[src/rtl/ex_stage_mc.sv]
// ---------------------------------------------------------------------------
// ex_stage_mc -- execute stage with a single-cycle ALU, an iterative
// shift-add multiplier and the EX/MEM pipeline register.
//
// The stage selects operand B (register or sign-extended immediate), runs the
// ALU and registers the result together with the store data, the destination
// register and the MEM/WB control fields. A multiply runs for DATA_WIDTH extra
// edges after issue. BusyOut asks ID/EX to hold its outputs while it runs.
//
// Optional feature macro: EX_FORWARD_EN
//   When defined, the ForwardAIn/ForwardBIn selects and the MemResultIn/
//   WbDataIn bypass buses are added. Both forwarding muxes sit in front of
//   the ALUSrc mux, and the B mux also feeds the store data.
//
// Ports
//   Clk, RstN          clock (rising edge), asynchronous active-low reset
//   ValidIn, FlushIn   ID/EX holds a valid instruction; squash EX next edge
//   EXControlIn[3:0]   [3] RegDst, [2:1] ALUOp, [0] ALUSrc
//   MEMControlIn, WBControlIn   control forwarded unchanged to MEM/WB
//   FunctIn[2:0]       operation select when ALUOp=10
//   DataAIn, DataBIn, SEIn      operands and sign-extended immediate
//   RtIn, RdIn         destination candidates
//   ResultOut, DataOut, MEMControlOut, WBControlOut, RdOut, ValidOut
//                      EX/MEM register outputs
//   BusyOut            combinational stall request toward ID/EX
// ---------------------------------------------------------------------------
module ex_stage_mc #(
  parameter int DATA_WIDTH     = 32,
  parameter int REG_ADDR_WIDTH = 5,
  parameter int MEM_CTRL_WIDTH = 2,
  parameter int WB_CTRL_WIDTH  = 2
) (
  input  logic                      Clk,
  input  logic                      RstN,
  input  logic                      ValidIn,
  input  logic                      FlushIn,
  input  logic [3:0]                EXControlIn,
  input  logic [MEM_CTRL_WIDTH-1:0] MEMControlIn,
  input  logic [WB_CTRL_WIDTH-1:0]  WBControlIn,
  input  logic [2:0]                FunctIn,
  input  logic [DATA_WIDTH-1:0]     DataAIn,
  input  logic [DATA_WIDTH-1:0]     DataBIn,
  input  logic [DATA_WIDTH-1:0]     SEIn,
  input  logic [REG_ADDR_WIDTH-1:0] RtIn,
  input  logic [REG_ADDR_WIDTH-1:0] RdIn,
`ifdef EX_FORWARD_EN
  input  logic [1:0]                ForwardAIn,
  input  logic [1:0]                ForwardBIn,
  input  logic [DATA_WIDTH-1:0]     MemResultIn,
  input  logic [DATA_WIDTH-1:0]     WbDataIn,
`endif
  output logic [DATA_WIDTH-1:0]     ResultOut,
  output logic [DATA_WIDTH-1:0]     DataOut,
  output logic [MEM_CTRL_WIDTH-1:0] MEMControlOut,
  output logic [WB_CTRL_WIDTH-1:0]  WBControlOut,
  output logic [REG_ADDR_WIDTH-1:0] RdOut,
  output logic                      ValidOut,
  output logic                      BusyOut
);

  localparam int CNT_W = $clog2(DATA_WIDTH);
  localparam logic [CNT_W-1:0] CNT_LAST = CNT_W'(DATA_WIDTH - 1);

  typedef enum logic {S_IDLE, S_MUL} state_t;

  // ALU operation, evaluated on the selected operands
  function automatic logic [DATA_WIDTH-1:0] alu_f(
    input logic [1:0]            alu_op,
    input logic [2:0]            funct,
    input logic [DATA_WIDTH-1:0] a,
    input logic [DATA_WIDTH-1:0] b
  );
    logic signed [DATA_WIDTH-1:0] sa;
    logic signed [DATA_WIDTH-1:0] sb;
    sa = a;
    sb = b;
    alu_f = '0;
    case (alu_op)
      2'b00: alu_f = a + b;
      2'b01: alu_f = a - b;
      2'b11: alu_f = a | b;
      default: begin
        case (funct)
          3'b000: alu_f = a + b;
          3'b001: alu_f = a - b;
          3'b010: alu_f = a & b;
          3'b011: alu_f = a | b;
          3'b100: alu_f = a ^ b;
          3'b101: alu_f = {{(DATA_WIDTH-1){1'b0}}, (sa < sb)};
          3'b110: alu_f = a << b[CNT_W-1:0];
          default: alu_f = '0;  // mul is handled by the iterative unit
        endcase
      end
    endcase
  endfunction

  // -------------------------------------------------------------------------
  // Operand selection
  // -------------------------------------------------------------------------
  logic [DATA_WIDTH-1:0] op_a;
  logic [DATA_WIDTH-1:0] store_b;
  logic [DATA_WIDTH-1:0] op_b;

`ifdef EX_FORWARD_EN
  always_comb begin
    op_a = DataAIn;
    case (ForwardAIn)
      2'b01:   op_a = MemResultIn;
      2'b10:   op_a = WbDataIn;
      default: op_a = DataAIn;
    endcase
    store_b = DataBIn;
    case (ForwardBIn)
      2'b01:   store_b = MemResultIn;
      2'b10:   store_b = WbDataIn;
      default: store_b = DataBIn;
    endcase
  end
`else
  assign op_a    = DataAIn;
  assign store_b = DataBIn;
`endif

  assign op_b = EXControlIn[0] ? SEIn : store_b;

  logic                      is_mul;
  logic [DATA_WIDTH-1:0]     alu_res;
  logic [REG_ADDR_WIDTH-1:0] dest;

  assign is_mul  = (EXControlIn[2:1] == 2'b10) && (FunctIn == 3'b111);
  assign alu_res = alu_f(EXControlIn[2:1], FunctIn, op_a, op_b);
  assign dest    = EXControlIn[3] ? RdIn : RtIn;

  // -------------------------------------------------------------------------
  // Control FSM
  // -------------------------------------------------------------------------
  state_t           state_q, state_d;
  logic [CNT_W-1:0] cnt_q, cnt_d;
  logic             load_mul, step_mul, cap_alu, cap_mul;

  always_comb begin
    state_d  = state_q;
    cnt_d    = cnt_q;
    load_mul = 1'b0;
    step_mul = 1'b0;
    cap_alu  = 1'b0;
    cap_mul  = 1'b0;
    BusyOut  = 1'b0;
    if (FlushIn) begin
      // Squash whatever is in flight; the EX/MEM side sees a bubble.
      state_d = S_IDLE;
    end else begin
      case (state_q)
        S_IDLE: begin
          if (ValidIn) begin
            if (is_mul) begin
              load_mul = 1'b1;
              cnt_d    = CNT_LAST;
              state_d  = S_MUL;
              BusyOut  = 1'b1;
            end else begin
              cap_alu = 1'b1;
            end
          end
        end
        default: begin
          step_mul = 1'b1;
          if (cnt_q == '0) begin
            // Busy drops here so ID/EX advances on the completing edge.
            cap_mul = 1'b1;
            state_d = S_IDLE;
          end else begin
            cnt_d   = cnt_q - CNT_W'(1);
            BusyOut = 1'b1;
          end
        end
      endcase
    end
    // Reset is asynchronous, so the stall request must vanish with it.
    if (!RstN) BusyOut = 1'b0;
  end

  // -------------------------------------------------------------------------
  // Multiplier datapath (state sampled at issue, ignores inputs afterwards)
  // -------------------------------------------------------------------------
  logic [DATA_WIDTH-1:0]     mcand_q, mplier_q, acc_q, acc_next;
  logic [DATA_WIDTH-1:0]     mst_q;
  logic [REG_ADDR_WIDTH-1:0] mrd_q;
  logic [MEM_CTRL_WIDTH-1:0] mmem_q;
  logic [WB_CTRL_WIDTH-1:0]  mwb_q;

  assign acc_next = acc_q + (mplier_q[0] ? mcand_q : '0);

  always_ff @(posedge Clk) begin
    if (load_mul) begin
      mcand_q  <= op_a;
      mplier_q <= op_b;
      acc_q    <= '0;
      mst_q    <= store_b;
      mrd_q    <= dest;
      mmem_q   <= MEMControlIn;
      mwb_q    <= WBControlIn;
    end else if (step_mul) begin
      acc_q    <= acc_next;
      mcand_q  <= mcand_q << 1;
      mplier_q <= mplier_q >> 1;
    end
  end

  // -------------------------------------------------------------------------
  // EX/MEM pipeline register
  // -------------------------------------------------------------------------
  always_ff @(posedge Clk or negedge RstN) begin
    if (!RstN) begin
      state_q       <= S_IDLE;
      cnt_q         <= '0;
      ResultOut     <= '0;
      DataOut       <= '0;
      MEMControlOut <= '0;
      WBControlOut  <= '0;
      RdOut         <= '0;
      ValidOut      <= 1'b0;
    end else begin
      state_q <= state_d;
      cnt_q   <= cnt_d;
      if (cap_alu) begin
        ResultOut     <= alu_res;
        DataOut       <= store_b;
        MEMControlOut <= MEMControlIn;
        WBControlOut  <= WBControlIn;
        RdOut         <= dest;
        ValidOut      <= 1'b1;
      end else if (cap_mul) begin
        ResultOut     <= acc_next;
        DataOut       <= mst_q;
        MEMControlOut <= mmem_q;
        WBControlOut  <= mwb_q;
        RdOut         <= mrd_q;
        ValidOut      <= 1'b1;
      end else begin
        // Bubble: data fields hold, control fields are cleared.
        MEMControlOut <= '0;
        WBControlOut  <= '0;
        ValidOut      <= 1'b0;
      end
    end
  end

endmodule

[config.mk]
export PLATFORM = ihp-sg13g2
export DESIGN_NAME = ex_stage_mc
export DESIGN_NICKNAME = d
export VERILOG_FILES = /design/src/rtl/ex_stage_mc.sv
export SDC_FILE = /design/constraint.sdc
export NUM_CORES = 1
export LEC_CHECK = 0
export CORE_MARGIN = 20
export CORE_UTILIZATION = 70
export CTS_BUF_LIST = sg13g2_buf_4
export DETAILED_ROUTE_END_ITERATION = 10
export DONT_BUFFER_PORTS = 1
export GPL_TIMING_DRIVEN = 0
export MAX_ROUTING_LAYER = Metal4
export PLACE_DENSITY = 0.88
export SKIP_LAST_GASP = 1
export SYNTH_ARGS = -nofsm -noshare
export SYNTH_HDL_FRONTEND = slang
export SYNTH_SLANG_ARGS = --single-unit
[constraint.sdc]
create_clock -name Clk -period 6.9 [get_ports Clk]
set_clock_uncertainty 0.05 [all_clocks]
set_input_delay 0.69 -clock Clk [delete_from_list [all_inputs] [get_ports Clk]]
set_output_delay 0.69 -clock Clk [all_outputs]
set_load 0.03 [all_outputs]
==> key figures, run 1 <==
Layout
  – Layout fillers: around 2200
  – Fin util: 0.779
  – Share of cells above drive strength 1: 0.0452
  – Syn-to-layout area delta: 8.90%
  – Nets@finish: about 3000
  – Register Area: 10600 µm²
  – Area of the multi-input gates: ~20000 µm²
  – Diode count: 0

Timing
  – Slew at the pin with the worst max-slew slack: 431 ps
  – Tcrit/Tclk final: 0.749
  – RSZ-0062 raised after global routing: no
  – Setup_tns: 0 ps
  – Max-fanout violation count: 0
  – Slew margin rel.: 0.828
  – Crit path time final: 5170 ps
  – Max-slew violation count: 0
  – Finish-stage setup viols: 0
  – Fin. Hold Viols: 0
  – Setup ws final: 1730 ps
  – Maximum operating frequency: 193 MHz

Power
  – Leakage: 0.847 µW
  – PD cells: 113 nW/µm²
  – Peak VDD IR: 2070 µV

Detailed routing
  – Detailed Routing Iterations Pass 1: 6
  – DR vias/cell: 7.43
  – Metal3 wire length: 45800 µm
  – Drt first-iter violations: 2733
  – Post-route antenna net violation count: 0
  – Vias: approximately 22000
  – Wl on Metal2: ~44000 µm
  – Post-Route WL: 108000 µm
  – # DRC: 0
  – Metal4 WL: ~19000 µm
  – DR WL/cell: 36.2 µm

Critical path
  – Slowest-stage cell, CP: nor3_1
  – CP startpoint kind: input port
  – Crit Path Max Fanout: 8
  – CP Capture Type: flop
  – Reg2reg end: ResultOut[29]
  – Worst r2r path cells: 27
  – Critical path class: input port to flop
  – FF-to-FF Start: mcand_q[1]
  – Worst path required time: 7130 ps
  – CP arrival: 5400 ps
  – R2r setup slk: 3020 ps
  – Worst path max stage delay: between 300 and 400 ps
  – CP dominant cell by count: buf_1

Die
  – Die Width: 260 µm
  – Row cnt: 57
  – Initial Util: 0.715
  – # Taps: 0
  – Die area: 67600 µm²
  – Die height: 260 µm
  – Io pins: around 200
  – Core Region: 47400 µm²

Clock network
  – CTS tree: done
  – Post-CTS setup buffer count: 0
  – Maximum clock path buffer count: 3
  – # hold bufs at CTS: 0
  – Post-CTS resize count: 0
  – Skew-Pair Late Insertion Delay: 420 ps
  – H-tree depth: 3
  – Clock slew at reported path FFs: 50 ps
  – CTS Root Cell: buf_4
  – CTS buffer count: 47
  – Clock sinks: 217

Synth
  – Syn Area/Cell: 12.9 µm²
  – Synth warn: 1
  – Flops & latches, synth: 217
  – Synth Cell Area: 33900 µm²
  – Sequential share of the synthesized area: 0.314
  – Main flop type after synthesis: dfrbpq_1
  – Distinct cells, synth: 36
  – Syn Inst Count: 2623

Global route
  – Largest net degree at the start of global routing: 82
  – Gr usage total: 0.281
  – Vias in the first global route: 20200
  – First-pass GRT wire length: about 160000 µm
  – GRT overflow: 0
  – Initial antenna violation count: 0

Min path
  – Hold Crit Start: mrd_q[0]
  – HP Class: flop to flop
  – Worst Hold Path Cells: 2
  – Worst Hold End: mrd_q[0]

Placed design
  – Placer's final routability congestion estimate: between 0.8 and 0.9
  – HPWL after DPL: 88600 µm
  – Dpl ws: 1630 ps
  – # port buffers: 0

Run status
  – Status: complete, no violations

Job
  – MaxCap Viol Count: 0
-- power breakdown --
| part | switching, µW | internal, µW | total (µW) |
|---|---|---|---|
| sequential | 153 | 2010 | 2160 |
| combinational | 874 | 528 | 1400 |
| clock | 342 | 275 | 618 |
-- state kept, by name, indices dropped and copies added, names as in the netlist, 32 cells and up --
register,cells
DataOut,32
ResultOut,32
acc_q,32
mcand_q,32
mplier_q,32
mst_q,32
-- synthesized netlist by cell type, drive strengths merged, types with 13 or more instances --
library cell,number,area share
a21o,68,0.025
a21oi,205,0.056
a221oi,93,0.040
a22oi,105,0.034
and2,55,0.015
buf,319,0.079
dfrbpq,217,0.31
inv,150,0.024
mux2,138,0.074
nand2,277,0.059
nand2b,30,0.0080
nand3,52,0.014
nand4,13,0.0042
nor2,240,0.052
nor2b,44,0.012
nor3,84,0.023
o21ai,354,0.095
or2,23,0.0062
xnor2,74,0.032
xor2,28,0.012
-- per-stage QoR --
stage / cell area [µm²] / power (µW) / cells / hold slack [ps]
after floorplan: 34900 / 3130 / 2759 / 213
after global placement: 34900 / 3400 / 2759 / 224
after detailed placement: 36100 / 3510 / 2921 / 231
after CTS: 36900 / 4100 / 2989 / 246
after global routing: 36900 / 4330 / 2990 / 264
final: 36900 / 4180 / 2990 / 251
-- worst max-delay path by stage --
stage | to | start | cells past startpoint | slack [ps]
6_report | ResultOut[24] | EXControlIn[0] | 26 | 1730
5_1_grt | ResultOut[24] | EXControlIn[0] | 26 | 1690
4_1_cts | ResultOut[24] | EXControlIn[0] | 26 | 2030
3_5_place_dp | ResultOut[24] | EXControlIn[0] | 26 | 1630
3_3_place_gp | ResultOut[31] | EXControlIn[0] | 24 | 2710
2_1_floorplan | ResultOut[31] | EXControlIn[0] | 24 | 3380
-- final cells by class --
cell class	count	share of cell area
multi-input combinational	1936	0.536
clock buffer	49	0.0193
inverter	150	0.0221
clock inverter	19	0.00369
buffer	319	0.0721
tie	137	0.0269
sequential	217	0.288
timing repair buffer	163	0.0321
-- layer usage --
layer,track usage,part of all wire,up-vias
Metal5,-,0,-
Metal4,0.0525,0.17,0
Metal3,0.306,0.42,2338
Metal2,0.479,0.40,10100
Metal1,-,-,9774
-- cells in the final DEF (no fill, tap or decap), drive strengths merged, types with 12 or more instances in the layout --
cell	instances
inv	169
nand2	277
a22oi	105
or2	23
tiehi	137
a21oi	205
xnor2	74
and2	55
nand3b	12
nor2	240
a21o	68
nand2b	30
a221oi	93
dfrbpq	217
nor3	84
o21ai	354
nand3	52
xor2	28
buf	531
nor2b	44
nand4	13
nor4	12
mux2	138
-- worst max-delay path: cells and delay by family --
family,cells,cell delay [ps]
and+or+nand+nor,3,630
muxes,2,390
buffers and inverters,16,3020
AOI/OAI and AO/OA,5,660
-- kinds of logic (layout without fill, tap and decap cells) --
family | after synthesis | after routing | share of synthesized area
xor+xnor | 102 | 102 | 0.0437
flops | 217 | 217 | 0.314
simple gates | 868 | 868 | 0.213
compound gates | 825 | 825 | 0.250
other cells | 1 | 137 | 0.000214
mux | 141 | 141 | 0.0773
buf+inv | 469 | 700 | 0.103
Note: power is estimated with default switching activity, not from simulation.
==> inputs of run 2 (changes only) <==
--- a/config.mk
+++ b/config.mk
@@ -5,14 +5,15 @@
 export SDC_FILE = /design/constraint.sdc
 export NUM_CORES = 1
 export LEC_CHECK = 0
+export ABC_AREA = 1
 export CORE_MARGIN = 20
-export CORE_UTILIZATION = 70
+export CORE_UTILIZATION = 66
 export CTS_BUF_LIST = sg13g2_buf_4
 export DETAILED_ROUTE_END_ITERATION = 10
 export DONT_BUFFER_PORTS = 1
 export GPL_TIMING_DRIVEN = 0
 export MAX_ROUTING_LAYER = Metal4
-export PLACE_DENSITY = 0.88
+export PLACE_DENSITY = 0.84
 export SKIP_LAST_GASP = 1
 export SYNTH_ARGS = -nofsm -noshare
 export SYNTH_HDL_FRONTEND = slang
==> constraint.sdc (replaced) <==
create_clock -name Clk -period 5.35 [get_ports Clk]
set_clock_uncertainty 0.05 [all_clocks]
set_input_delay 0.535 -clock Clk [delete_from_list [all_inputs] [get_ports Clk]]
set_output_delay 0.535 -clock Clk [all_outputs]
set_load 0.03 [all_outputs]
==> run 2 against run 1 <==
Compared with the run above: die area fell by 3.9%; largest cell class unchanged; sequential power grew 29%; critical path depth increased by 31; wire length fell by 15%; sequential share of layout area up 3.2 points; non-clock buffer count is 175 lower; final cell count is 7.0% lower; design area shrank 9.9%; global-route usage down 2.9 points; synthesized cell count down 6.7%; utilization shrank 4.7 points.
==> key figures, run 2 <==
Die
  – Row cnt: 56 (-1.8%)
  – Die Width: 255 µm (-2.0%)
  – Initial Util: 0.671 (-0.0443)
  – # Taps: 0 (unchanged)
  – Die height: 255 µm (-2.0%)
  – Core Region: 45400 µm² (-4.1%)
  – Io pins: 196 (unchanged)
  – Die area: 65000 µm² (-3.9%)

Detailed routing
  – Metal4 WL: 13400 µm (-29%)
  – DR WL/cell: 33.0 µm (-9.0%)
  – Metal3 wire length: 40600 µm (-11%)
  – # DRC: 0 (unchanged)
  – Post-Route WL: 91800 µm (-15%)
  – Post-route antenna net violation count: 0 (unchanged)
  – DR vias/cell: 6.77 (-8.9%)
  – Top routing layer used: Metal4
  – Detailed Routing Iterations Pass 1: 6 (unchanged)
  – Drt first-iter violations: 2099 (-23%)
  – Wl on Metal2: 37800 µm (-13%)
  – Vias: 18800 (-15%)

Clock network
  – # hold bufs at CTS: 0 (unchanged)
  – CTS buffer count: 47 (unchanged)
  – Clock slew at reported path FFs: 50 ps (about the same)
  – Clock sinks: 217 (unchanged)
  – H-tree depth: 3 (unchanged)
  – CTS tree: done
  – Maximum clock path buffer count: 3 (unchanged)
  – Post-CTS setup buffer count: 0 (unchanged)
  – Post-CTS resize count: 0 (unchanged)
  – Skew-Pair Late Insertion Delay: 420 ps (about the same)
  – CTS Root Cell: buf_4

Timing
  – Slew margin rel.: 0.816 (-0.0123)
  – Fin. Hold Viols: 0 (unchanged)
  – Max-fanout violation count: 0 (unchanged)
  – Setup_tns: 0 ps (unchanged)
  – Crit path time final: 4490 ps
  – Maximum operating frequency: between 200 and 250 MHz
  – Finish-stage setup viols: 0 (unchanged)
  – Max-slew violation count: 0 (unchanged)
  – Tcrit/Tclk final: 0.839
  – RSZ-0062 raised after global routing: no
  – Slew at the pin with the worst max-slew slack: 462 ps (+30.8 ps)

Critical path
  – Critical path class: input port to flop
  – Crit Path Max Fanout: 8 (unchanged)
  – CP startpoint kind: input port
  – Slowest-stage cell, CP: buf_1
  – CP Capture Type: flop
  – CP dominant cell by count: nand2_2
  – Worst path max stage delay: 270 ps (-90 ps)
  – CP arrival: 4730 ps (-670 ps)
  – Worst path required time: 5600 ps (-1530 ps)

Synth
  – Syn Area/Cell: 12.5 µm² (-3.6%)
  – Post-synthesis simple-gate area fraction: 0.302 (+0.0891)
  – Flops & latches, synth: 217 (unchanged)
  – Post-synthesis mux area share: 0.00476 (-0.0725)
  – Main flop type after synthesis: dfrbpq_1
  – Sequential share of the synthesized area: 0.349 (+0.0351)
  – Top cell type's share of synthesized area: 0.349 (+0.0351)
  – Post-synthesis compound-gate area fraction: 0.182 (-0.0676)
  – Syn Inst Count: 2447 (-6.7%)
  – Synth Cell Area: 30500 µm² (-10%)
  – Synth warn: 1 (unchanged)
  – Synth area leaders: dfrbpq_1 35%, nand2_1 9.7%, o21ai_1 9.4%
  – Synth area leader: dfrbpq_1
  – Distinct cells, synth: 37 (+2.8%)
  – Top cells by count, synth: 406 x nand2_1, 315 x o21ai_1, 314 x inv_1
  – Main combinational cell family by area after synthesis: simple AND/OR/NAND/NOR gates
  – XOR/XNOR Fraction of Synth Area: 0.0171 (-0.0266)
  – Most frequent cell after synthesis: nand2_1

Layout
  – Nets@finish: 2877 (-7.0%)
  – Area of the multi-input gates: 15400 µm² (-22%)
  – Share of cells above drive strength 1: 0.0953 (+0.0501)
  – Diode count: 0 (unchanged)
  – Commonest non-fill, non-tap cell in the layout: nand2_1
  – Syn-to-layout area delta: 9.08%
  – Register Area: 10600 µm² (unchanged)
  – Layout fillers: 2229 (+2.2%)
  – Fin util: 0.732 (-0.0471)
  – Most frequent cells in the layout: 406 x nand2_1, 329 x inv_1, 315 x o21ai_1

Placed design
  – # port buffers: 0 (unchanged)
  – HPWL after DPL: 75600 µm (-15%)
  – Placer's final routability congestion estimate: 0.855 (-1.4%)

Min path
  – HP Class: input port to async pin

Global route
  – Vias in the first global route: 17300 (-14%)
  – Largest net degree at the start of global routing: 82 (unchanged)
  – Initial antenna violation count: 0 (unchanged)
  – First-pass GRT wire length: 134000 µm (-15%)
  – GRT overflow: 0 (unchanged)
  – Gr usage total: 0.252 (-0.0294)

Job
  – MaxCap Viol Count: 0 (unchanged)

Run status
  – Status: complete, no violations

Power
  – PD cells: 139 nW/µm² (+22%)
  – Leakage: 0.933 µW (+10%)
  – Peak VDD IR: 4310 µV (+110%)
[run 2: changes by cell type after synthesis, moves of 47 or more]
cell	delta
inv_1	+164
a22oi_1	-48
buf_1	-144
nand3_1	+132
a21o_1	-58
nand2_2	+76
nand2_1	+129
mux2_1	-130
a21oi_1	-81
xnor2_1	-53
and2_1	-47
[run 2: final cells by class]
class / instances / share of cell area
multi-input combinational: 1707 / 0.464
sequential: 217 / 0.320
buffer: 183 / 0.0751
inverter: 339 / 0.0580
tie: 137 / 0.0299
timing repair buffer: 124 / 0.0271
clock buffer: 49 / 0.0214
clock inverter: 26 / 0.00508
[run 2: metal layers]
layer | up-vias | global-route usage
Metal5 | - | -
Metal3 | 1594 | 0.285
Metal2 | 8548 | 0.433
Metal4 | 0 | 0.0278
Metal1 | 8680 | -
[run 2: cells by family after synthesis]
group           count (synthesis)
simple gates                 1103
compound gates                560
buf+inv                       522
flops                         217
xor+xnor                       36
mux                             8
other cells                     1
[run 2: worst max-delay path, delay by kind of cell]
kind	cells	cell delay (ps)
simple gates	52	3280
buf+inv	4	680
compound gates	1	220
[run 2: path summary, 6_finish.rpt]
| check | to | depth (start not counted) | slack, ps | start |
|---|---|---|---|---|
| min in group Clk | mst_q[0] | 2 | 200 | DataBIn[0] |
| setup reg to reg | ResultOut[30] | 39 | 1160 | mplier_q[0] |
| max in group asynchronous | ResultOut[14] | 0 | 5000 | RstN |
| hold reg to reg | mst_q[23] | 2 | 240 | mst_q[23] |
| setup / recovery | ResultOut[0] | 57 | 860 | EXControlIn[0] |
| hold / removal | DataOut[26] | 0 | 190 | RstN |
[run 2: metrics by stage]
stage,total power (µW),instances,area [µm²],setup WS [ps],hold slack [ps]
global route,4770,2782,33200,610,167
floorplan,3500,2583,31500,1820,218
detailed placement,3790,2707,32400,608,227
global placement,3710,2583,31500,1270,223
finish,4610,2782,33200,863,185
CTS,4560,2782,33200,1000,198
[run 2: where the power goes]
part	total (µW)	switching [µW]	internal (µW)
combinational	1020	638	382
sequential	2790	212	2580
clock	803	445	357
==> inputs of run 3 (changes only) <==
--- a/config.mk
+++ b/config.mk
@@ -7,13 +7,13 @@
 export LEC_CHECK = 0
 export ABC_AREA = 1
 export CORE_MARGIN = 20
-export CORE_UTILIZATION = 66
+export CORE_UTILIZATION = 59
 export CTS_BUF_LIST = sg13g2_buf_4
 export DETAILED_ROUTE_END_ITERATION = 10
 export DONT_BUFFER_PORTS = 1
 export GPL_TIMING_DRIVEN = 0
 export MAX_ROUTING_LAYER = Metal4
-export PLACE_DENSITY = 0.84
+export PLACE_DENSITY = 0.8
 export SKIP_LAST_GASP = 1
 export SYNTH_ARGS = -nofsm -noshare
 export SYNTH_HDL_FRONTEND = slang
==> constraint.sdc (replaced) <==
create_clock -name Clk -period 4.1 [get_ports Clk]
set_clock_uncertainty 0.05 [all_clocks]
set_input_delay 0.41 -clock Clk [delete_from_list [all_inputs] [get_ports Clk]]
set_output_delay 0.41 -clock Clk [all_outputs]
set_load 0.03 [all_outputs]
==> run 3 against run 2 <==
Compared with the run above: flip-flop and latch count unchanged; utilization fell by 6.8 points; critical path depth decreased by 5; sequential share of layout area fell by 0.34 points; via count about the same; non-clock buffer count grew 42; clock power rose by 27%; final cell count is 1.3% higher; hold slack worse by 110 ps; wire length grew 0.55%; die area increased by 10%.
==> key figures, run 3 (synthesis gave the netlist of run 2 again) <==
Global route
  – Initial antenna violation count: 0 (unchanged)
  – Vias in the first global route: 17200 (-0.59%)
  – GRT overflow: 0 (unchanged)
  – First-pass GRT wire length: 133000 µm (-0.40%)
  – Gr usage total: 0.226 (-0.0260)
  – Largest net degree at the start of global routing: 82 (unchanged)

Critical path
  – CP startpoint kind: input port
  – CP dominant cell by count: buf_1
  – Crit Path Max Fanout: 8 (unchanged)
  – CP Capture Type: flop
  – Worst path required time: 4330 ps (-1270 ps)
  – Critical path class: input port to flop
  – CP arrival: 4220 ps (-510 ps)
  – Worst path max stage delay: 140 ps (-130 ps)
  – Slowest-stage cell, CP: nand3_1

Min path
  – HP Class: input port to async pin

Timing
  – Worst hold slack: 71.1 ps (-114 ps)
  – Crit path time final: around 4000 ps
  – Tcrit/Tclk final: 0.971
  – Maximum operating frequency: 251 MHz
  – Fin. Hold Viols: 0 (unchanged)
  – Slew margin rel.: 0.814 (-0.00229)
  – Max-fanout violation count: 0 (unchanged)
  – Max-slew violation count: 0 (unchanged)
  – Finish-stage setup viols: 0 (unchanged)
  – Setup ws final: 118 ps (-746 ps)
  – Slew at the pin with the worst max-slew slack: 467 ps (+5.74 ps)

Power
  – Part of the power in registers: 0.606 (about the same)
  – Sw Ratio: 0.278 (-0.00273)
  – Clock power frac: 0.169 (-0.005)
  – Peak VDD IR: 6420 µV (+49%)
  – Leakage: 1.22 µW (+31%)
  – NetSw: 1670 µW (+29%)
  – PD cells: 179 nW/µm² (+29%)
  – Combinational fraction of design power: 0.225 (+0.004)
  – Internal Power: 4330 µW (+31%)
  – Tot Pwr: 6000 µW (+30%)

Placed design
  – Dpl ws: -460 ps (-1070 ps)
  – HPWL after DPL: 75600 µm (about the same)
  – Placer's final routability congestion estimate: 0.819 (-4.3%)
  – DP Area: 32400 µm² (unchanged)
  – # port buffers: 0 (unchanged)

Run status
  – Status: complete, no violations

Die
  – Row cnt: 59 (+5.4%)
  – Die area: 71400 µm² (+10%)
  – Die height: 267 µm (+4.9%)
  – # Taps: 0 (unchanged)
  – Core Region: 50600 µm² (+11%)
  – Die Width: 267 µm (+4.9%)
  – Io pins: 196 (unchanged)
  – Initial Util: 0.602 (-0.0691)

Job
  – MaxCap Viol Count: 0 (unchanged)

Clock network
  – Clock slew at reported path FFs: 50 ps (about the same)
  – CTS tree: done
  – # hold bufs at CTS: 0 (unchanged)
  – Maximum clock path buffer count: 3 (unchanged)
  – H-tree depth: 3 (unchanged)
  – CTS Root Cell: buf_4
  – CTS buffer count: 46 (-2.1%)
  – Skew-Pair Late Insertion Delay: 410 ps (about the same)
  – Clock sinks: 217 (unchanged)

Layout
  – Nets@finish: 2918 (+1.4%)
  – Commonest non-fill, non-tap cell in the layout: nand2_1
  – Layout fillers: 2742 (+23%)
  – Most frequent cells in the layout: 400 x nand2_1, 329 x inv_1, 315 x o21ai_1
  – Design area: 33600 µm² (+1.1%)
  – Diode count: 0 (unchanged)
  – Fin util: 0.664 (-0.0683)
  – Share of cells above drive strength 1: 0.0976 (+0.00233)
  – Syn-to-layout area delta: 10.3%

Detailed routing
  – # DRC: 0 (unchanged)
  – Post-Route WL: 92300 µm (+0.55%)
  – Post-route antenna net violation count: 0 (unchanged)
  – Drt first-iter violations: 1766 (-16%)
  – DR vias/cell: 6.67 (-1.4%)
  – Vias: 18800 (-0.090%)
  – Detailed Routing Iterations Pass 1: 5 (-1)
  – DR WL/cell: 32.7 µm (-0.73%)
## run 3: cell count changes in the layout (fill, tap and decap cells not counted), moves of 2 or more
cell and change:
a21oi_2 +2, nand2_1 -6, buf_1 +37, inv_4 -2
inv_2 -4, buf_8 +3, a21oi_1 -2, nand2_2 +6
## run 3: timing repair
action,4_1_cts,5_1_grt
cloned,0,0
setup buffers,0,42
endpoints found under the setup margin,2,10
gates resized for setup,2,21
pin swaps,0,12
## run 3: routing by layer
layer,vias to the layer above,track usage,wire [µm]
Metal2,8690,0.386,39200
Metal5,-,-,0
Metal1,8750,-,-
Metal4,0,0.0177,11200
Metal3,1365,0.264,41900
## run 3: final cells by class
cell class	count	area, µm²	area share
multi-input cells	1707	15500	0.460
flip-flops and latches	217	10600	0.316
plain buffers	183	2500	0.0743
inverters	339	1930	0.0573
repair buffers	166	1260	0.0376
tie cells	137	994	0.0296
clock buffers	49	711	0.0212
clock inverters	20	118	0.00351
## run 3: critical path, delay by kind of cell
| kind | cells | cell delay, ps |
|---|---|---|
| simple gates | 29 | 2280 |
| buf+inv | 22 | 1450 |
| compound gates | 1 | 60 |
## run 3: stage by stage
step | std cells | TNS [ps]
after floorplan | 2583 | 0
after global placement | 2583 | 0
after detailed placement | 2707 | -2390
after CTS | 2776 | 0
after global routing | 2818 | -252
final | 2818 | 0
## run 3: worst paths after layout
path,end,cells after the start,start,slack [ps]
worst max-delay path,ResultOut[19],52,EXControlIn[0],120
worst min-delay path,DataOut[26],0,RstN,70
worst max register to register,ResultOut[31],41,mplier_q[0],190
worst min register to register,WBControlOut[1],2,mwb_q[1],240
max in group asynchronous,DataOut[2],0,RstN,3860
min in group Clk,mst_q[14],2,DataBIn[14],80
## run 3: power groups by stage
stage,clock network [µW],registers (µW),logic [µW]
CTS,1000,3640,1280
finish,1020,3640,1350
floorplan,0,3610,953
detailed placement,0,3670,1270
global route,1080,3660,1470
global placement,0,3660,1190
